===== config.mk =====
export PLATFORM = asap7
export DESIGN_NAME = apb_slave_mem
export DESIGN_NICKNAME = d
export VERILOG_FILES = /design/src/rtl/apb_slave_mem.sv
export SDC_FILE = /design/constraint.sdc
export NUM_CORES = 1
export LEC_CHECK = 0
export BUFFER_PORTS_ARGS = -buffer_cell BUFx4_ASAP7_75t_R
export CAP_MARGIN = 10
export CORE_MARGIN = 0.5
export CORE_UTILIZATION = 38
export CORNER = BC
export CTS_BUF_LIST = BUFx8_ASAP7_75t_R
export DETAILED_ROUTE_END_ITERATION = 10
export PLACE_DENSITY = 0.66
export SYNTH_ARGS = -nofsm -noshare
export SYNTH_HDL_FRONTEND = slang
export SYNTH_SLANG_ARGS = --single-unit
export TNS_END_PERCENT = 10

===== constraint.sdc =====
# times in ps, capacitances in fF
create_clock -name pclk -period 360 [get_ports pclk]
set_clock_uncertainty 5 [all_clocks]
set_input_delay 72 -clock pclk [delete_from_list [all_inputs] [get_ports pclk]]
set_output_delay 72 -clock pclk [all_outputs]
set_load 5 [all_outputs]

===== src/rtl/apb_slave_mem.sv =====
// apb_slave_mem: APB slave with a DEPTH-word storage bank and WAIT_CYC wait states.
// Addresses at or above DEPTH complete with pslverr and never touch storage.
// Optional write protection of addresses >= WP_BASE: define APB_SLAVE_WPROT_EN.
//
//   state  | meaning
//   IDLE   | no transfer in flight, waiting for a setup phase
//   ACCESS | transfer latched, counting wait states, then completing
module apb_slave_mem #(
  parameter int ADDR_W   = 8,
  parameter int DATA_W   = 8,
  parameter int DEPTH    = 64,
  parameter int WAIT_CYC = 1,
  parameter int WP_BASE  = 48
) (
  input  logic              pclk,
  input  logic              preset,
  input  logic              psel,
  input  logic              penable,
  input  logic              pwrite,
  input  logic [ADDR_W-1:0] padd,
  input  logic [DATA_W-1:0] pwdata,
  output logic              pready,
  output logic [DATA_W-1:0] prdata,
  output logic              pslverr
);

  localparam int              IDX_W   = (DEPTH > 1) ? $clog2(DEPTH) : 1;
  localparam logic [ADDR_W:0] DEPTH_L = (ADDR_W+1)'(DEPTH);
  localparam logic [3:0]      WAIT_L  = 4'(WAIT_CYC);
  localparam logic            WAIT0   = (WAIT_CYC == 0);
`ifdef APB_SLAVE_WPROT_EN
  localparam logic [ADDR_W:0] WP_L    = (ADDR_W+1)'(WP_BASE);
`endif

  typedef enum logic {IDLE, ACCESS} state_t;

  state_t            state;
  logic [ADDR_W-1:0] addr;
  logic              write;
  logic [DATA_W-1:0] wdata;
  logic [3:0]        cnt;
  logic [DATA_W-1:0] mem [DEPTH];

  logic [ADDR_W-1:0] resp_addr;
  logic              resp_write;
  logic              resp_err;
  logic [IDX_W-1:0]  idx;
  logic [DATA_W-1:0] rd_val;

  // Response decode: with zero wait states the response is formed from the
  // live setup-phase inputs, otherwise from the latched transfer.
  always_comb begin
    resp_addr  = (state == IDLE) ? padd : addr;
    resp_write = (state == IDLE) ? pwrite : write;
    idx        = resp_addr[IDX_W-1:0];
    resp_err   = ({1'b0, resp_addr} >= DEPTH_L);
`ifdef APB_SLAVE_WPROT_EN
    if (resp_write && ({1'b0, resp_addr} >= WP_L))
      resp_err = 1'b1;
`endif
    rd_val = ({1'b0, resp_addr} < DEPTH_L) ? mem[idx] : '0;
  end

  // Transfer FSM, wait-state down-counter, registered response and storage.
  always_ff @(posedge pclk) begin
    if (preset) begin
      state   <= IDLE;
      pready  <= 1'b0;
      pslverr <= 1'b0;
      prdata  <= '0;
      cnt     <= '0;
      addr    <= '0;
      write   <= 1'b0;
      wdata   <= '0;
      for (int i = 0; i < DEPTH; i++) mem[i] <= '0;
    end else begin
      case (state)
        IDLE: begin
          pready  <= 1'b0;
          pslverr <= 1'b0;
          if (psel && !penable) begin
            addr   <= padd;
            write  <= pwrite;
            wdata  <= pwdata;
            cnt    <= WAIT_L;
            state  <= ACCESS;
            pready <= WAIT0;
            if (WAIT0) begin
              pslverr <= resp_err;
              if (!resp_write) prdata <= rd_val;
            end
          end
        end
        ACCESS: begin
          if (pready) begin
            if (psel && penable && write && !resp_err) mem[idx] <= wdata;
            pready  <= 1'b0;
            pslverr <= 1'b0;
            state   <= IDLE;
          end else if (!psel) begin
            // master abandoned the transfer: drop it without side effects
            pready <= 1'b0;
            state  <= IDLE;
          end else begin
            cnt    <= cnt - 4'd1;
            pready <= (cnt == 4'd1);
            if (cnt == 4'd1) begin
              pslverr <= resp_err;
              if (!write) prdata <= rd_val;
            end
          end
        end
        default: state <= IDLE;
      endcase
    end
  end

endmodule


Yosys cells after proc, flatten, opt, wreduce, memory -nomap -nowiden
Memories as Yosys holds them, arrays and structs flattened. Cells that the tools add are included.

Add/subtract/negate cells: 1. Magnitude comparators: 2. Eq/ne operators: 6. Muxes and demuxes: 27. Bitwise logic cells: 3. Reductions and logical operators: 11.

Operators by type and width (count): $mux 8 (3); $mux 1 (16); $mux 4 (3); $ge 8x7->1 const B (1); $lt 8x7->1 const B (1); $pmux 4 s2 (1); $reduce_or 8->1 (1); $mux 6 (1); $pmux 1 s2 (3); $reduce_and 5->1 (1); $eq 4x1->1 const B (1); $logic_and 1x1->1 (4); $ne 2x2->1 const B (2); $reduce_and 2->1 (2); $sub 4x1->4 const B (1); $ne 3x2->1 const B (1); $ne 3x3->1 const B (1); $not 1->1 (3); $reduce_and 3->1 (1); $logic_not 1->1 (2); $ne 2x1->1 const B (1).

Bits in registers: 32. Memory bits (writable): 512. Word-level logic and storage cells: 59. Memories: 1.

Memories: mem (depth 64, width 8, rd ports 1, clocked after memory_dff 0, write ports 64, RTL line 42) `logic [DATA_W-1:0] mem [DEPTH];`.

Longest topological paths before layout
Gate-level depths: netlist of the first run.

Depth in word-level cells: 11. Mapped depth: 13.

Least setup slack after synthesis of the first run
OpenSTA, ideal clock, no wires.

Kind: input port to flip-flop. From: input padd[2]. To: register prdata[6]. Library setup time: 12.1 ps. Data arrival time: 282.9 ps. Data required time: 342.9 ps. Slack: 60.0 ps. Stages: 12. Cells stage by stage: INVx1 NAND2x1 AO221x2 OR2x2 BUFx4f BUFx3 BUFx3 NOR2x1 OR4x1 AOI22x1 AND4x1 OAI22x1.

Longest elaborated chain between the ends: 3.

Ends and longest elaborated chain: start: declaration (RTL line 20) `input logic [ADDR_W-1:0] padd,`; $mux 8 (*) (RTL line 53) `resp_addr = (state == IDLE) ? padd : addr;`; $mem_v2 64x8 / $lt 8x7->1 (equally long branches); $mux 8 (*) (RTL line 61) `rd_val = ({1'b0, resp_addr} < DEPTH_L) ? mem[idx] : '0;`; end signal: assignment (RTL line 90) `if (!resp_write) prdata <= rd_val;`; end signal: assignment (RTL line 109) `if (!write) prdata <= rd_val;`; end: declaration (RTL line 23) `output logic [DATA_W-1:0] prdata,`.

Mark *: on every way between the ends. The rest lies on a longest branch, timed or not. A chain may end at the register's enable or synchronous reset.

Worst setup path after layout of the first run
From: register state. To: register prdata[3].

Longest elaborated chain between the ends: 3.

Ends and longest elaborated chain: start: declaration (RTL line 37) `state_t state;`; start signal: assignment (RTL line 67) `state <= IDLE;`; start signal: assignment (RTL line 86) `state <= ACCESS;`; start signal: assignment (RTL line 99) `state <= IDLE;`; $mux 8 (RTL line 53); $mem_v2 64x8 / $lt 8x7->1 (equally long branches); $mux 8 (RTL line 61).

Several ways; a longest one is shown, not always the timed one.

==> flow_summary.ini, run 1 <==
[clocking]
clkLatencyLatePin_ps = 72
cts_buffer_depth = 3
htree_levels = 3
clk_pin_slew_ps = 12
cts_resized = 0
cts_setup_buffers = 0
root_buffer = BUFx8
clock-sinks = 544
numCtsBuffers = 66
cts_tree = done
cts_hold_buf = 0

[detailed_routing]
dr.pass1.iters = 4
viasPerCell = 9.58
ant_nets = 0
top_layer_used = M6
m2_length_um = 3610
route.m4.wl_um = 1530
vias = 27679
detail_route.wl_per_cell_um = 3.64
drc = 0
wl_m3_um = 5100
drt_iter0_drc = 900
totalWireLength_um = 10500

[synth]
synth-seq-area-share = 0.428
netlist.area_leader.share = 0.428
synthesis.area_um2 = 371
synth.area.top_cells = DFFHQNx1 43%, OAI21x1 16%, OR3x1 15%, BUFx2 5.5%, OA22x2 3.6%
ys_types = 35
ys_warn_count = 1
netlist_instances = 2670
yosys_register_bits = 544
synth.largest_area_cell = DFFHQNx1
syn-num-nets = 2691
synth.avg_cell_area_um2 = 0.139

[cells_and_area]
antenna_cells = 0
mostFrequentLayoutCell = OR3x1
layout_common_cells = 620 x OR3x1, 536 x DFFHQNx1, 512 x OAI21x1
final_util = 0.399
drive_gt1_frac = 0.211
area_growth_pct = 4.23
final_nets = 2578
fill_cells = 4241

[setup_path]
required_ps = 410
cp_max_fo = 96
r2r_cells = 10
cp-startpoint = state$_SDFF_PP0_
rrSetupSlack_ps = 7
timing.rr.start = state$_SDFF_PP0_
worstPathArrival_ps = 403
criticalPathCategory = reg2reg
cp-start-kind = flop
end_kind = flop
cp-endpoint = prdata[3]$_SDFFE_PP0P_
r2r-end = prdata[3]$_SDFFE_PP0P_

[grt]
gr-total-overflow = 0
grt_pass1_vias = 24071
grt_max_degree = 167
grt_pass1_wl_um = 15000
grt_usage = 0.118

[min_path]
holdCritPathClass = in2reg

[timing]
worst_pin_slew_ps = 491
hold_violations = 0
slew_violations = 117
rsz0062_at_grt = false
slew_headroom = -0.533
clock.fmax_mhz = 2830
fin_crit_sh = 0.981
tns_ps = 0
setup_viol = 0
period_needed_ps = 353

[floorplanning]
die-height_um = 32.2
rows = 115
ios = 31
die_x_um = 32.2
dieArea_um2 = 1040
coreArea_um2 = 967
start_util = 0.383

[place]
dp_hpwl_um = 6810
io_buffer_count = 30
gp_congestion = 0.606

[power_and_ir_drop]
p_sw_w = 0.00120
ir_drop_uv = 3650
switching_share = 0.256
internal-power_w = 0.00349
p_leak_nw = 244
seqPwrFrac = 0.495
power_density_nw_per_um2 = 12200
combPwrFrac = 0.095
clockPowerShare = 0.410

[status]
violations = slew limit
outcome = finished with violations

[job]
drv_cap = 0
## flip-flops by register name, indices dropped and copies added, names as in the netlist
name	count
addr	8
mem	512
pslverr	1
wdata	8
pready	1
cnt	4
write	1
state	1
prdata	8
## cells by family after synthesis
| group | synth area share |
|---|---|
| AOI/OAI and AO/OA | 0.289 |
| and+or+nand+nor | 0.216 |
| DFF | 0.428 |
| buffers and inverters | 0.0670 |
## power groups by stage
stage          registers [W]  clock network [W]  logic, W
6_report             0.00232            0.00192  0.000446
3_5_place_dp         0.00239                  0  0.000437
4_1_cts              0.00232            0.00192  0.000438
2_1_floorplan        0.00237                  0  0.000369
3_3_place_gp         0.00239                  0  0.000435
5_1_grt              0.00232            0.00199  0.000454
## worst min-delay path by stage
| stage | from | cells past startpoint | slack (ps) | endpoint |
|---|---|---|---|---|
| final | preset | 2 | 20 | cnt[3]$_SDFFE_PP0P_ |
| after global routing | preset | 2 | 18 | cnt[3]$_SDFFE_PP0P_ |
| after CTS | preset | 2 | 16 | cnt[3]$_SDFFE_PP0P_ |
| after detailed placement | prdata[1]$_SDFFE_PP0P_ | 1 | 32 | prdata[1]$_SDFFE_PP0P_ |
| after global placement | prdata[1]$_SDFFE_PP0P_ | 1 | 32 | prdata[1]$_SDFFE_PP0P_ |
| after floorplan | prdata[1]$_SDFFE_PP0P_ | 1 | 29 | prdata[1]$_SDFFE_PP0P_ |
## final cells by class
cell class                 count  area (um^2)  area share
clock buffer                  83         14.5      0.0376
clock inverter                29         1.65     0.00427
timing repair buffer         127         14.2      0.0369
tap                          288         8.40      0.0217
sequential                   544          159       0.411
inverter                      34         1.50     0.00389
multi-input combinational   1784          187       0.485
## layer usage
| metal | track usage | vias up |
|---|---|---|
| M7 | 0 | - |
| M6 | 0.000970 | 0 |
| M5 | 0.0244 | 4 |
| M4 | 0.0397 | 263 |
| M3 | 0.234 | 2404 |
| M2 | 0.276 | 15405 |
| M1 | - | 9603 |
## cells in the mapped netlist (all sizes together)
library cell,instances
AO31,6
AND4,25
OA21,25
NOR2,29
OA22,92
INV,34
AND5,3
AO222,1
OR4,24
AO22,1
OA222,19
OR2,9
OA211,52
OA33,54
AO221,3
AO32,1
AOI21,5
OAI22,25
NAND2,41
AND2,49
DFFHQN,544
OAI21,512
BUF,308
OR3,620
AND3,101
AO21,85
AOI22,2
## through the flow
step                      total power (W)  cells  worst slack (ps)  hold slack, ps  cell area, um^2
after global routing              0.00477   2889              14.6            17.7              386
after floorplan                   0.00274   2670              60.0            29.4              371
final                             0.00469   2889              6.93            20.1              386
after global placement            0.00283   2777              20.7            32.4              370
after CTS                         0.00468   2889              35.6            16.5              386
after detailed placement          0.00283   2777              23.4            31.5              370
## critical path: stages (launching register included)
cell	delay, ps
DFFHQNx1	41
INVx2	18
NAND2x2	38
NAND2x2	16
BUFx24	28
AO21x1	37
OA21x2	20
OA211x2	23
OA22x2	21
AND5x1	21
OAI22x1	11
Note: power is estimated with default switching activity, not from simulation.
==> run 2, diff against run 1 <==
--- a/config.mk
+++ b/config.mk
@@ -13,6 +13,8 @@
 export CTS_BUF_LIST = BUFx8_ASAP7_75t_R
 export DETAILED_ROUTE_END_ITERATION = 10
 export PLACE_DENSITY = 0.66
+export RECOVER_POWER = 50
+export REMOVE_ABC_BUFFERS = 1
 export SYNTH_ARGS = -nofsm -noshare
 export SYNTH_HDL_FRONTEND = slang
 export SYNTH_SLANG_ARGS = --single-unit
==> constraint.sdc (replaced) <==
# times in ps, capacitances in fF
create_clock -name pclk -period 416 [get_ports pclk]
set_clock_uncertainty 5 [all_clocks]
set_input_delay 83.2 -clock pclk [delete_from_list [all_inputs] [get_ports pclk]]
set_output_delay 83.2 -clock pclk [all_outputs]
set_load 5 [all_outputs]
==> flow_summary.ini, run 2 (synthesized netlist as in run 1, its figures left out) <==
[clocking]
clkLatencyLatePin_ps = 69
clk_pin_slew_ps = 12
cts_setup_buffers = 0
root_buffer = BUFx8
cts_tree = done
cts_resized = 0
numCtsBuffers = 67
cts_buffer_depth = 3
htree_levels = 3
cts_hold_buf = 0
clock-sinks = 544

[floorplanning]
start_util = 0.383
dieArea_um2 = 1040
ios = 31
coreArea_um2 = 967
rows = 115
die-height_um = 32.2
die_x_um = 32.2

[setup_path]
cp_max_fo = 52
rrSetupSlack_ps = 35
end_kind = flop
criticalPathCategory = reg2reg
worstPathArrival_ps = 429
cp-endpoint = mem[23][6]$_SDFFCE_PN0P_
cp-start-kind = flop
r2r_cells = 9
required_ps = 465
r2r-end = mem[23][6]$_SDFFCE_PN0P_
cp-startpoint = state$_SDFF_PP0_
timing.rr.start = state$_SDFF_PP0_

[cells_and_area]
area_growth_pct = 3.59
antenna_cells = 0
mostFrequentLayoutCell = OR3x1
largest_reg_flops = 512
final_area_um2 = 384
final_util = 0.397
drive_gt1_frac = 0.201
top_register = mem
final_nets = 2553
fill_cells = 4305
layout_common_cells = 620 x OR3x1, 536 x DFFHQNx1, 512 x OAI21x1

[grt]
grt_pass1_wl_um = 15000
grt_pass1_vias = 23905
gr-total-overflow = 0
grt_usage = 0.117
grt_max_degree = 161

[power_and_ir_drop]
internal-power_w = 0.00309
combPwrFrac = 0.090
switching_share = 0.251
power_density_nw_per_um2 = 10700
clockPowerShare = 0.423
p_leak_nw = 240
p_sw_w = 0.00104
seqPwrFrac = 0.487
ir_drop_uv = 2930

[detailed_routing]
detail_route.wl_per_cell_um = 3.64
totalWireLength_um = 10500
viasPerCell = 9.72
drt_iter0_drc = 947
drc = 0
route.m4.wl_um = 1570
vias = 27912
top_layer_used = M6
wl_m3_um = 5000
ant_nets = 0
dr.pass1.iters = 5
m2_length_um = 3630

[place]
place_area_um2 = 367
gp_congestion = 0.616
pre_cts_ws_ps = 47.4
dp_hpwl_um = 6600
io_buffer_count = 30

[timing]
worst_pin_slew_ps = 374
slew_headroom = -0.168
period_needed_ps = 381
rsz0062_at_grt = false
setup_slack_ps = 35.5
hold-worst-slack_ps = 32.0
setup_viol = 0
fin_crit_sh = 0.915
hold_violations = 0
slew_violations = 68
clock.fmax_mhz = 2630

[status]
violations = slew limit
outcome = finished with violations

[job]
drv_cap = 0

[min_path]
holdCritPathClass = reg2reg
-- run 2: cell count changes in the layout (fill, tap and decap cells not counted), moves of 4 or more --
cell / change
BUFx2: +8
BUFx8: +7
INVx4: -4
INVx1: +8
BUFx6f: -13
BUFx3: -20
-- run 2: layout make-up --
cell class                 instances  area [um^2]  area share
multi-input combinational       1784          187       0.487
sequential                       544          159       0.414
clock buffer                      91         15.9      0.0415
timing repair buffer             101         10.9      0.0284
tap                              288         8.40      0.0219
inverter                          34         1.50     0.00391
clock inverter                    29         1.40     0.00365
-- run 2: metrics by stage --
stage | cells | setup TNS, ps | total power (W)
CTS | 2870 | 0 | 0.00411
global placement | 2750 | 0 | 0.00243
floorplan | 2362 | -19953 | 0.00229
global route | 2871 | 0 | 0.00419
finish | 2871 | 0 | 0.00412
detailed placement | 2750 | 0 | 0.00244
-- run 2: how the worst min path moves through the flow --
stage,from,slack [ps],endpoint,depth (start not counted)
2_1_floorplan,prdata[1]$_SDFFE_PP0P_,29,prdata[1]$_SDFFE_PP0P_,1
3_3_place_gp,prdata[4]$_SDFFE_PP0P_,30,prdata[4]$_SDFFE_PP0P_,1
3_5_place_dp,prdata[4]$_SDFFE_PP0P_,31,prdata[4]$_SDFFE_PP0P_,1
4_1_cts,pwrite,30,write$_SDFFE_PP0P_,2
5_1_grt,pwrite,30,write$_SDFFE_PP0P_,2
6_report,prdata[4]$_SDFFE_PP0P_,32,prdata[4]$_SDFFE_PP0P_,1
-- run 2: power by group through the flow --
| stage | sequential (W) | combinational (W) | clock [W] |
|---|---|---|---|
| 3_5_place_dp | 0.00207 | 0.000366 | 0 |
| 2_1_floorplan | 0.00211 | 0.000182 | 0 |
| 6_report | 0.00201 | 0.000373 | 0.00174 |
| 5_1_grt | 0.00201 | 0.000380 | 0.00180 |
| 4_1_cts | 0.00201 | 0.000366 | 0.00174 |
| 3_3_place_gp | 0.00207 | 0.000364 | 0 |
-- run 2: worst max-delay path: stages, from the launching register on --
cell	delay [ps]
DFFHQNx1	42
BUFx3	24
NAND2x2	14
BUFx3	24
NAND2x1	22
BUFx2	63
NOR2x1	70
AND2x2	44
OR3x1	26
OAI21x1	7
-- run 2: layer usage --
| metal | track usage | vias up |
|---|---|---|
| M7 | 0 | - |
| M2 | 0.282 | 15360 |
| M4 | 0.0379 | 246 |
| M5 | 0.0196 | 6 |
| M3 | 0.230 | 2740 |
| M6 | 0 | 0 |
| M1 | - | 9560 |
